[src/rtl/rx_frame_ctrl_pkg.sv]
// Shared RX symbol constants, framing FSM encodings and packet-type codes.
// Combinational helpers only; no latency.
// No flow control; used by the RX byte path and the framing controller.
package rx_frame_ctrl_pkg;

  // Physical-layer control symbols carried on the RX byte path
  localparam logic [7:0] SYM_STP_CODE = 8'hFB;
  localparam logic [7:0] SYM_SDP_CODE = 8'h5C;
  localparam logic [7:0] SYM_END_CODE = 8'hFD;
  localparam logic [7:0] SYM_IDL_CODE = 8'h7C;
  localparam logic [7:0] SYM_PAD_CODE = 8'hF7;

  // Packet type codes presented on PKT_TYPE
  localparam logic PKT_TLP  = 1'b0;
  localparam logic PKT_DLLP = 1'b1;

  typedef enum logic [1:0] {
    ST_IDLE = 2'd0,
    ST_TLP  = 2'd1,
    ST_DLLP = 2'd2,
    ST_DROP = 2'd3
  } frame_state_t;

  // IDL and PAD behave identically for framing, so they share one class
  typedef enum logic [2:0] {
    SYM_DATA = 3'd0,
    SYM_STP  = 3'd1,
    SYM_SDP  = 3'd2,
    SYM_END  = 3'd3,
    SYM_FILL = 3'd4
  } sym_class_t;

  function automatic sym_class_t classify_sym(input logic [7:0] b);
    sym_class_t c;
    case (b)
      SYM_STP_CODE: c = SYM_STP;
      SYM_SDP_CODE: c = SYM_SDP;
      SYM_END_CODE: c = SYM_END;
      SYM_IDL_CODE: c = SYM_FILL;
      SYM_PAD_CODE: c = SYM_FILL;
      default:      c = SYM_DATA;
    endcase
    return c;
  endfunction

endpackage

[src/rtl/rx_byte_hold.sv]
// One-byte hold stage with full/first flags so a packet's last byte can leave with EOP.
// Load/flush take effect on the next CLK edge; contents readable the cycle after load.
// No backpressure: load wins over flush, and with neither asserted the stage freezes.
module rx_byte_hold (
  input  logic       CLK,
  input  logic       RESET_L,
  input  logic       load,
  input  logic [7:0] load_dat,
  input  logic       flush,
  output logic [7:0] hold_dat,
  output logic       hold_full,
  output logic       hold_first
);

  // Capture a new byte (first only if the stage was empty) or drop the held one
  always_ff @(posedge CLK) begin
    if (!RESET_L) begin
      hold_dat   <= 8'h00;
      hold_full  <= 1'b0;
      hold_first <= 1'b0;
    end else if (load) begin
      hold_dat   <= load_dat;
      hold_full  <= 1'b1;
      hold_first <= ~hold_full;
    end else if (flush) begin
      hold_full  <= 1'b0;
      hold_first <= 1'b0;
    end
  end

endmodule

[src/rtl/rx_frame_ctrl.sv]
// Receive framing controller: classifies RX symbols, frames TLP/DLLP packets, flags errors.
// Data byte appears one cycle after the next valid symbol following it is sampled.
// No backpressure downstream; RX_VALID=0 freezes all state and drops the strobes.
module rx_frame_ctrl
  import rx_frame_ctrl_pkg::*;
#(
  parameter int MAX_TLP_LEN = 64,
  parameter int DLLP_LEN    = 6,
  parameter int LEN_W       = 8
) (
  input  logic             CLK,
  input  logic             RESET_L,
  input  logic [7:0]       RX_BYTE,
  input  logic             RX_VALID,
  output logic [7:0]       DATA_OUT,
  output logic             VALID_OUT,
  output logic             SOP,
  output logic             EOP,
  output logic             PKT_TYPE,
  output logic [LEN_W-1:0] PKT_LEN,
  output logic             ERR,
  output logic [7:0]       ERR_CNT
);

  localparam logic [LEN_W-1:0] MAX_LEN_L  = LEN_W'(MAX_TLP_LEN);
  localparam logic [LEN_W-1:0] DLLP_LEN_L = LEN_W'(DLLP_LEN);

  frame_state_t     state, nxt_state;
  logic [LEN_W-1:0] cnt, nxt_cnt;
  logic             cur_type, nxt_type;
  sym_class_t       sym;

  logic             emit, emit_eop, err_set;
  logic             hold_load, hold_flush;
  logic [7:0]       hold_dat;
  logic             hold_full, hold_first;

  rx_byte_hold u_hold (
    .CLK        (CLK),
    .RESET_L    (RESET_L),
    .load       (hold_load),
    .load_dat   (RX_BYTE),
    .flush      (hold_flush),
    .hold_dat   (hold_dat),
    .hold_full  (hold_full),
    .hold_first (hold_first)
  );

  // Next-state, hold-stage control and error decisions for the sampled symbol
  always_comb begin
    sym        = classify_sym(RX_BYTE);
    nxt_state  = state;
    nxt_cnt    = cnt;
    nxt_type   = cur_type;
    emit       = 1'b0;
    emit_eop   = 1'b0;
    err_set    = 1'b0;
    hold_load  = 1'b0;
    hold_flush = 1'b0;

    if (RX_VALID) begin
      case (state)
        ST_IDLE: begin
          case (sym)
            SYM_STP: begin
              nxt_state = ST_TLP;
              nxt_cnt   = '0;
              nxt_type  = PKT_TLP;
            end
            SYM_SDP: begin
              nxt_state = ST_DLLP;
              nxt_cnt   = '0;
              nxt_type  = PKT_DLLP;
            end
            SYM_DATA, SYM_END: err_set = 1'b1;
            default: ;
          endcase
        end

        ST_TLP, ST_DLLP: begin
          // Any symbol inside a packet pushes out whatever byte is held
          emit = hold_full;
          case (sym)
            SYM_DATA: begin
              if (state == ST_TLP && cnt == MAX_LEN_L) begin
                // Overflow: close the packet on the held byte, discard the newcomer
                emit_eop   = 1'b1;
                err_set    = 1'b1;
                hold_flush = 1'b1;
                nxt_state  = ST_DROP;
              end else begin
                hold_load = 1'b1;
                if (cnt != '1) nxt_cnt = cnt + 1'b1;
              end
            end
            SYM_END: begin
              emit_eop   = 1'b1;
              hold_flush = 1'b1;
              nxt_state  = ST_IDLE;
              if (!hold_full)
                err_set = 1'b1;
              else if (state == ST_DLLP && cnt != DLLP_LEN_L)
                err_set = 1'b1;
            end
            SYM_STP, SYM_SDP: begin
              // Missing END: close the old packet and open the new one together
              emit_eop   = 1'b1;
              err_set    = 1'b1;
              hold_flush = 1'b1;
              nxt_state  = (sym == SYM_STP) ? ST_TLP : ST_DLLP;
              nxt_cnt    = '0;
              nxt_type   = (sym == SYM_STP) ? PKT_TLP : PKT_DLLP;
            end
            default: begin
              emit_eop   = 1'b1;
              err_set    = 1'b1;
              hold_flush = 1'b1;
              nxt_state  = ST_IDLE;
            end
          endcase
        end

        default: begin
          // DROP: silently discard until END; a new start symbol is accepted as-is
          case (sym)
            SYM_END: nxt_state = ST_IDLE;
            SYM_STP: begin
              nxt_state = ST_TLP;
              nxt_cnt   = '0;
              nxt_type  = PKT_TLP;
            end
            SYM_SDP: begin
              nxt_state = ST_DLLP;
              nxt_cnt   = '0;
              nxt_type  = PKT_DLLP;
            end
            default: ;
          endcase
        end
      endcase
    end
  end

  // Framing FSM, byte counter and registered packet/error outputs
  always_ff @(posedge CLK) begin
    if (!RESET_L) begin
      state     <= ST_IDLE;
      cnt       <= '0;
      cur_type  <= PKT_TLP;
      DATA_OUT  <= 8'h00;
      VALID_OUT <= 1'b0;
      SOP       <= 1'b0;
      EOP       <= 1'b0;
      PKT_TYPE  <= 1'b0;
      PKT_LEN   <= '0;
      ERR       <= 1'b0;
      ERR_CNT   <= 8'h00;
    end else begin
      state     <= nxt_state;
      cnt       <= nxt_cnt;
      cur_type  <= nxt_type;
      VALID_OUT <= emit;
      SOP       <= emit & hold_first;
      EOP       <= emit & emit_eop;
      ERR       <= err_set;
      // PKT_TYPE follows the packet being emitted, not the one just opened
      if (emit) begin
        DATA_OUT <= hold_dat;
        PKT_TYPE <= cur_type;
      end
      if (emit && emit_eop) PKT_LEN <= cnt;
      if (err_set && ERR_CNT != 8'hFF) ERR_CNT <= ERR_CNT + 8'd1;
    end
  end

endmodule

[config.mk]
export PLATFORM = asap7
export DESIGN_NAME = rx_frame_ctrl
export DESIGN_NICKNAME = d
export VERILOG_FILES = /design/src/rtl/rx_frame_ctrl_pkg.sv /design/src/rtl/rx_byte_hold.sv /design/src/rtl/rx_frame_ctrl.sv
export SDC_FILE = /design/constraint.sdc
export NUM_CORES = 1
export LEC_CHECK = 0
export BUFFER_PORTS_ARGS = -buffer_cell BUFx2_ASAP7_75t_R
export CORE_MARGIN = 1
export CORE_UTILIZATION = 55
export CORNER = TC
export DETAILED_ROUTE_END_ITERATION = 6
export MAX_ROUTING_LAYER = M5
export PLACE_DENSITY_LB_ADDON = 0.2
export SLEW_MARGIN = 20
export SYNTH_ARGS = -nofsm -noshare
export SYNTH_HDL_FRONTEND = slang
export SYNTH_HIERARCHICAL = 1
export SYNTH_MINIMUM_KEEP_SIZE = 0
export SYNTH_SLANG_ARGS = --single-unit
[constraint.sdc]
# times in ps, capacitances in fF
create_clock -name CLK -period 680 [get_ports CLK]
set_input_delay 102 -clock CLK [delete_from_list [all_inputs] [get_ports CLK]]
set_output_delay 102 -clock CLK [all_outputs]
set_load 5 [all_outputs]
# Word level (Yosys, flattened, before mapping)
# Cells that the tools add are included.
dict set report word_totals {
  output_inout_bits 29
  register_bits 50
  wordCells 91
}
dict set report classes {
  eq_ne 19
  mux 35
  n_reduce_logical 18
  bitwise_logic 3
  add_sub_neg 2
}
# op n
set ops {}
lappend ops {{$mux 8} 4}
lappend ops {{$eq 8x7->1 const B} 3}
lappend ops {{$eq 8x8->1 const B} 3}
lappend ops {{$mux 1} 20}
lappend ops {{$add 8x1->8 const B} 2}
lappend ops {{$ne 8x8->1 const B} 2}
lappend ops {{$pmux 8 s2} 1}
lappend ops {{$ne 3x3->1 const B} 4}
lappend ops {{$pmux 2 s2} 3}
lappend ops {{$pmux 3 s4} 1}
lappend ops {{$ne 8x3->1 const B} 1}
lappend ops {{$reduce_or 2->1} 4}
lappend ops {{$eq 3x2->1 const B} 2}
lappend ops {{$pmux 1 s2} 3}
lappend ops {{$pmux 2 s3} 1}
lappend ops {{$reduce_bool 2->1} 3}
lappend ops {{$reduce_and 5->1} 1}
lappend ops {{$logic_and 1x1->1} 4}
lappend ops {{$mux 2} 2}
lappend ops {{$reduce_and 4->1} 1}
lappend ops {{$reduce_bool 4->1} 1}
lappend ops {{$eq 3x1->1 const B} 1}
lappend ops {{$logic_not 3->1} 1}
lappend ops {{$reduce_and 3->1} 1}
lappend ops {{other kinds (7)} 8}

# Longest topological paths before layout
dict set report logic_depth {
  word_depth 9
  depth_mapped 10
  ltp_nobuf 8
}

# Cells and area by module
# The synthesis kept the hierarchy.
# module area_each_um2 cells_per_inst instances seq_area_each_um2
set modules_own_cells {}
lappend modules_own_cells {rx_frame_ctrl 31.507 260 1 11.664}
lappend modules_own_cells {rx_byte_hold 6.576 53 1 2.916}

# Worst setup path before layout
# OpenSTA, ideal clock, no wires.
dict set report synth_path {
  path_kind {input-to-reg}
  from {in RX_BYTE[5]}
  to {reg cnt[7]}
  path_buffers 2
  arrival_time_ps 374.3
  path_stages 10
  slack_ps 287.7
  path_cell_list {AND5x2 > AND4x2 > AO21x2 > BUFx6f > OR4x1 > AND4x1 > BUFx6f > AND2x4 > AND4x1 > OA21x2}
}
dict set report synth_via {
  elab_chain_cells 7
  elab_cells_between_ends 18
}
# item line
set synth_rtl {}
lappend synth_rtl {{start, declared} rx_frame_ctrl.sv:13} ;# input logic [7:0] RX_BYTE,
lappend synth_rtl {{$eq 8x8->1 or $eq 8x7->1 (tied branches)} rx_frame_ctrl_pkg.sv:35} ;# case (b)
lappend synth_rtl {{$reduce_or 2->1 (no line)} n/a}
lappend synth_rtl {{$pmux 3 s4 (*)} rx_frame_ctrl_pkg.sv:35}
lappend synth_rtl {{$eq 3x1->1 or $eq 3x2->1 (tied branches)} {rx_frame_ctrl.sv:64, rx_frame_ctrl.sv:83, rx_frame_ctrl.sv:125}}
lappend synth_rtl {{$reduce_or 2->1 (no line)} n/a}
lappend synth_rtl {{$pmux 8 s2 or $reduce_bool 2->1 (tied branches)} n/a}
lappend synth_rtl {{$mux 8 or $reduce_and 5->1 (tied branches)} n/a}
lappend synth_rtl {{end signal, assigned} rx_frame_ctrl.sv:160} ;# cnt <= nxt_cnt;
lappend synth_rtl {{end, declared} rx_frame_ctrl.sv:29} ;# logic [LEN_W-1:0] cnt, nxt_cnt;
# Mark *: on every way between the ends. The rest lies on a longest branch, timed or not.
# A chain may end at the register's enable or synchronous reset.

# Worst setup path after layout
dict set report layout_path {
  from {in RX_BYTE[5]}
  to {reg cnt[3]}
}
# Same word-level chain as after synthesis.

==> results.tsv <==
stage	metric	value	unit
timing	Layout Skew	5.860	ps
setup_path	CP arrival	437	ps
yosys	post-synth top area cell	DFFHQNx1	
yosys	largest family of logic cells by synthesized area	simple AND/OR/NAND/NOR gates	
clock_network	Worst-Skew Late Latency	57	ps
yosys	top cells by area, synth	DFFHQNx1, INVx1, OA211x2	
power_and_ir_drop	switching power	47.93	uW
detailed_routing	DRC viols	0	
yosys	Synth Warn #	33	
clock_network	Clock Tree Buf Depth	2	
timing	crit path time final	394.1	ps
power_and_ir_drop	Net Sw Frac	27.32	%
setup_path	Setup crit end kind	register	
timing	final worst path period share	57.95	%
timing	worst hold slack	59.40	ps
finish	most frequent cells in the layout	INVx1, DFFHQNx1, BUFx2, NAND2x1, OA21x2	
die	Die Y	10.32	um
power_and_ir_drop	P_int	127.5	uW
clock_network	CTS Buf Count	5	
timing	Slew headroom	54.49	%
yosys	Mean Syn Cell Area	0.1217	um^2
power_and_ir_drop	clock share of power	29.9	%
placed_design	Routability Congestion	0.5504	
yosys	post-synthesis sequential area ratio	38.28	%
yosys	Yosys reg bits	50	
timing	RSZ-0062 raised after global routing	no	
timing	setup TNS	0	ps
grt	first-pass GRT wire length	1.054	mm
grt	vias in the first global route	2327	
die	Site Rows	30	
yosys	ys async rst share	0	%
die	Die Area	106.5	um^2
setup_path	Req. time, crit path	723	ps
die	Core Region	66.92	um^2
power_and_ir_drop	worst vdd ir	1376	uV
timing	fmax	2.538	GHz
timing	fin worst setup slack	285.9	ps
yosys	xor/xnor share of the synthesized area	1.263	%
placed_design	hpwl dp	471.2	um
setup_path	CP Launch Type	input port	
timing	fin. max-slew vios	0	
flow_run	max-cap viol count	0	
finish	diode count	0	
timing	Hold Fails Final Rpt	0	
timing	Final Setup Violations	0	
clock_network	CTS Sinks	50	
setup_path	Crit Path Max Fanout	10	
grt	total gr overflow	0	
yosys	Post-Syn Area	38.08	um^2
yosys	Post-Syn Instances	313	
detailed_routing	final wirelength	623	um
power_and_ir_drop	sequential share of power	53.2	%
clock_network	post-CTS sizing	0	
die	I/O pin count	40	
timing	worst slew pin tran	145.6	ps
clock_network	H-tree depth	2	
yosys	post-synthesis simple-gate area fraction	28.91	%
yosys	Synth cell types	31	
detailed_routing	vias after detailed routing	2579	
yosys	ys flop type	DFFHQNx1	
finish	commonest non-fill, non-tap cell in the layout	INVx1	
die	Initial Util	56.91	%
status	status	finished clean	
power_and_ir_drop	LEAKAGE	41.89	nW
clock_network	hold buffers post-CTS	0	
yosys	Synth top area share	38.28	%
power_and_ir_drop	Gate power share	16.9	%
finish	nets@finish	354	
clock_network	Post CTS Setup Buffer Count	0	
power_and_ir_drop	power per cell area	4180	nW/um^2
detailed_routing	DRT antenna net count	0	
detailed_routing	drt initial violations	126	
finish	layout cell share with drive strength beyond 1	37.79	%
placed_design	pre-CTS setup slack	225.5	ps
yosys	adder-cell area share of the yosys netlist	0	%
placed_design	port bufs	39	
clock_network	clock root cell	BUFx2	
clock_network	CTS tree	built	
min_path	worst hold path class	reg2reg	
setup_path	WS Path Type	in2reg	
detailed_routing	drt pass-1 iters	3	
clock_network	clock-pin slew on the worst setup and hold paths	46	ps
grt	gr usage total	9.453	%
grt	largest net degree at the start of global routing	48	
die	die width	10.32	um
detailed_routing	vias per cell	6.384	
finish	synth-to-layout area growth	10.22	%
yosys	Syn Nets	324	
detailed_routing	wire length per cell	1.542	um
yosys	Compound-Gate Fraction of Synth Area	20.56	%
per-layer routing:
layer  part of all wire, %  wire length [um]  track usage (%)
M2                      45               278            18.12
M3                      45               279            13.14
M4                     7.1                44            1.796
M5                     3.2                20            2.453
M6                       0                 0                -
M7                       0                 0                -
Yosys cell counts, types with 2 or more instances:
master,n
AND5x1,3
NOR2x1,16
AND3x1,17
DFFHQNx1,50
NAND2x1,22
AND2x2,19
INVx1,58
AOI21x1,11
OR3x1,10
OA21x2,22
BUFx6f,4
AO21x1,8
AO221x1,2
OR2x2,12
OA211x2,21
OR4x1,3
BUFx2,11
XNOR2x2,2
AOI221x1,2
NAND3x1,2
AND4x1,8
kinds of logic (layout without fill, tap and decap cells):
family,count (synthesis),after routing
xor+xnor,3,3
buf+inv,74,105
flops,50,50
simple gates,117,117
compound gates,69,69
final cells by class:
type	instances	area [um^2]
Multi-Input combinational cell	189	19.32
Clock inverter	1	0.07290
Clock buffer	7	0.8748
Fill cell	407	24.95
Inverter	58	2.537
Tap cell	60	1.750
Timing Repair Buffer	39	2.843
Sequential cell	50	14.58
power by group through the flow:
stage	registers (mW)	clock network [mW]	logic, mW
3_5_place_dp	0.0975	0	0.0297
5_1_grt	0.0935	0.0554	0.0311
4_1_cts	0.0933	0.0527	0.0297
6_report	0.0933	0.0525	0.0297
2_1_floorplan	0.0966	0	0.0290
3_3_place_gp	0.0974	0	0.0295
final timing paths:
path / from / endpoint / slack (ps) / cells after the start
worst max register to register: cnt[1]$_SDFFE_PN0P_ / cnt[7]$_SDFFE_PN0P_ / 297 / 8
worst min-delay path: u_hold/hold_first$_SDFFE_PN0P_ / SOP$_SDFF_PN0_ / 59 / 2
worst min register to register: u_hold/hold_first$_SDFFE_PN0P_ / SOP$_SDFF_PN0_ / 59 / 2
worst max-delay path: RX_BYTE[5] / cnt[3]$_SDFFE_PN0P_ / 286 / 9
stage by stage:
stage	power, mW	util (%)	area (um^2)	std cells
2_1_floorplan	0.1256	-	38.08	313
3_3_place_gp	0.1269	61.31	41.03	396
3_5_place_dp	0.1271	61.31	41.03	396
4_1_cts	0.1757	62.72	41.98	404
5_1_grt	0.1799	62.72	41.98	404
6_report	0.1754	62.72	41.98	404
flip-flops by register name, indices dropped and copies added (netlist names), 2 cells and up:
name             flops
u_hold/hold_dat      8
state                2
cnt                  8
DATA_OUT             8
PKT_LEN              8
ERR_CNT              8
worst max-delay path: stages:
cell,delay [ps]
BUFx2,20
AND5x2,45
AND4x2,44
AO21x2,31
OR4x1,21
AND4x1,75
AND2x4,40
AND4x1,33
OA21x2,22
(Power assumes the default switching activity.)
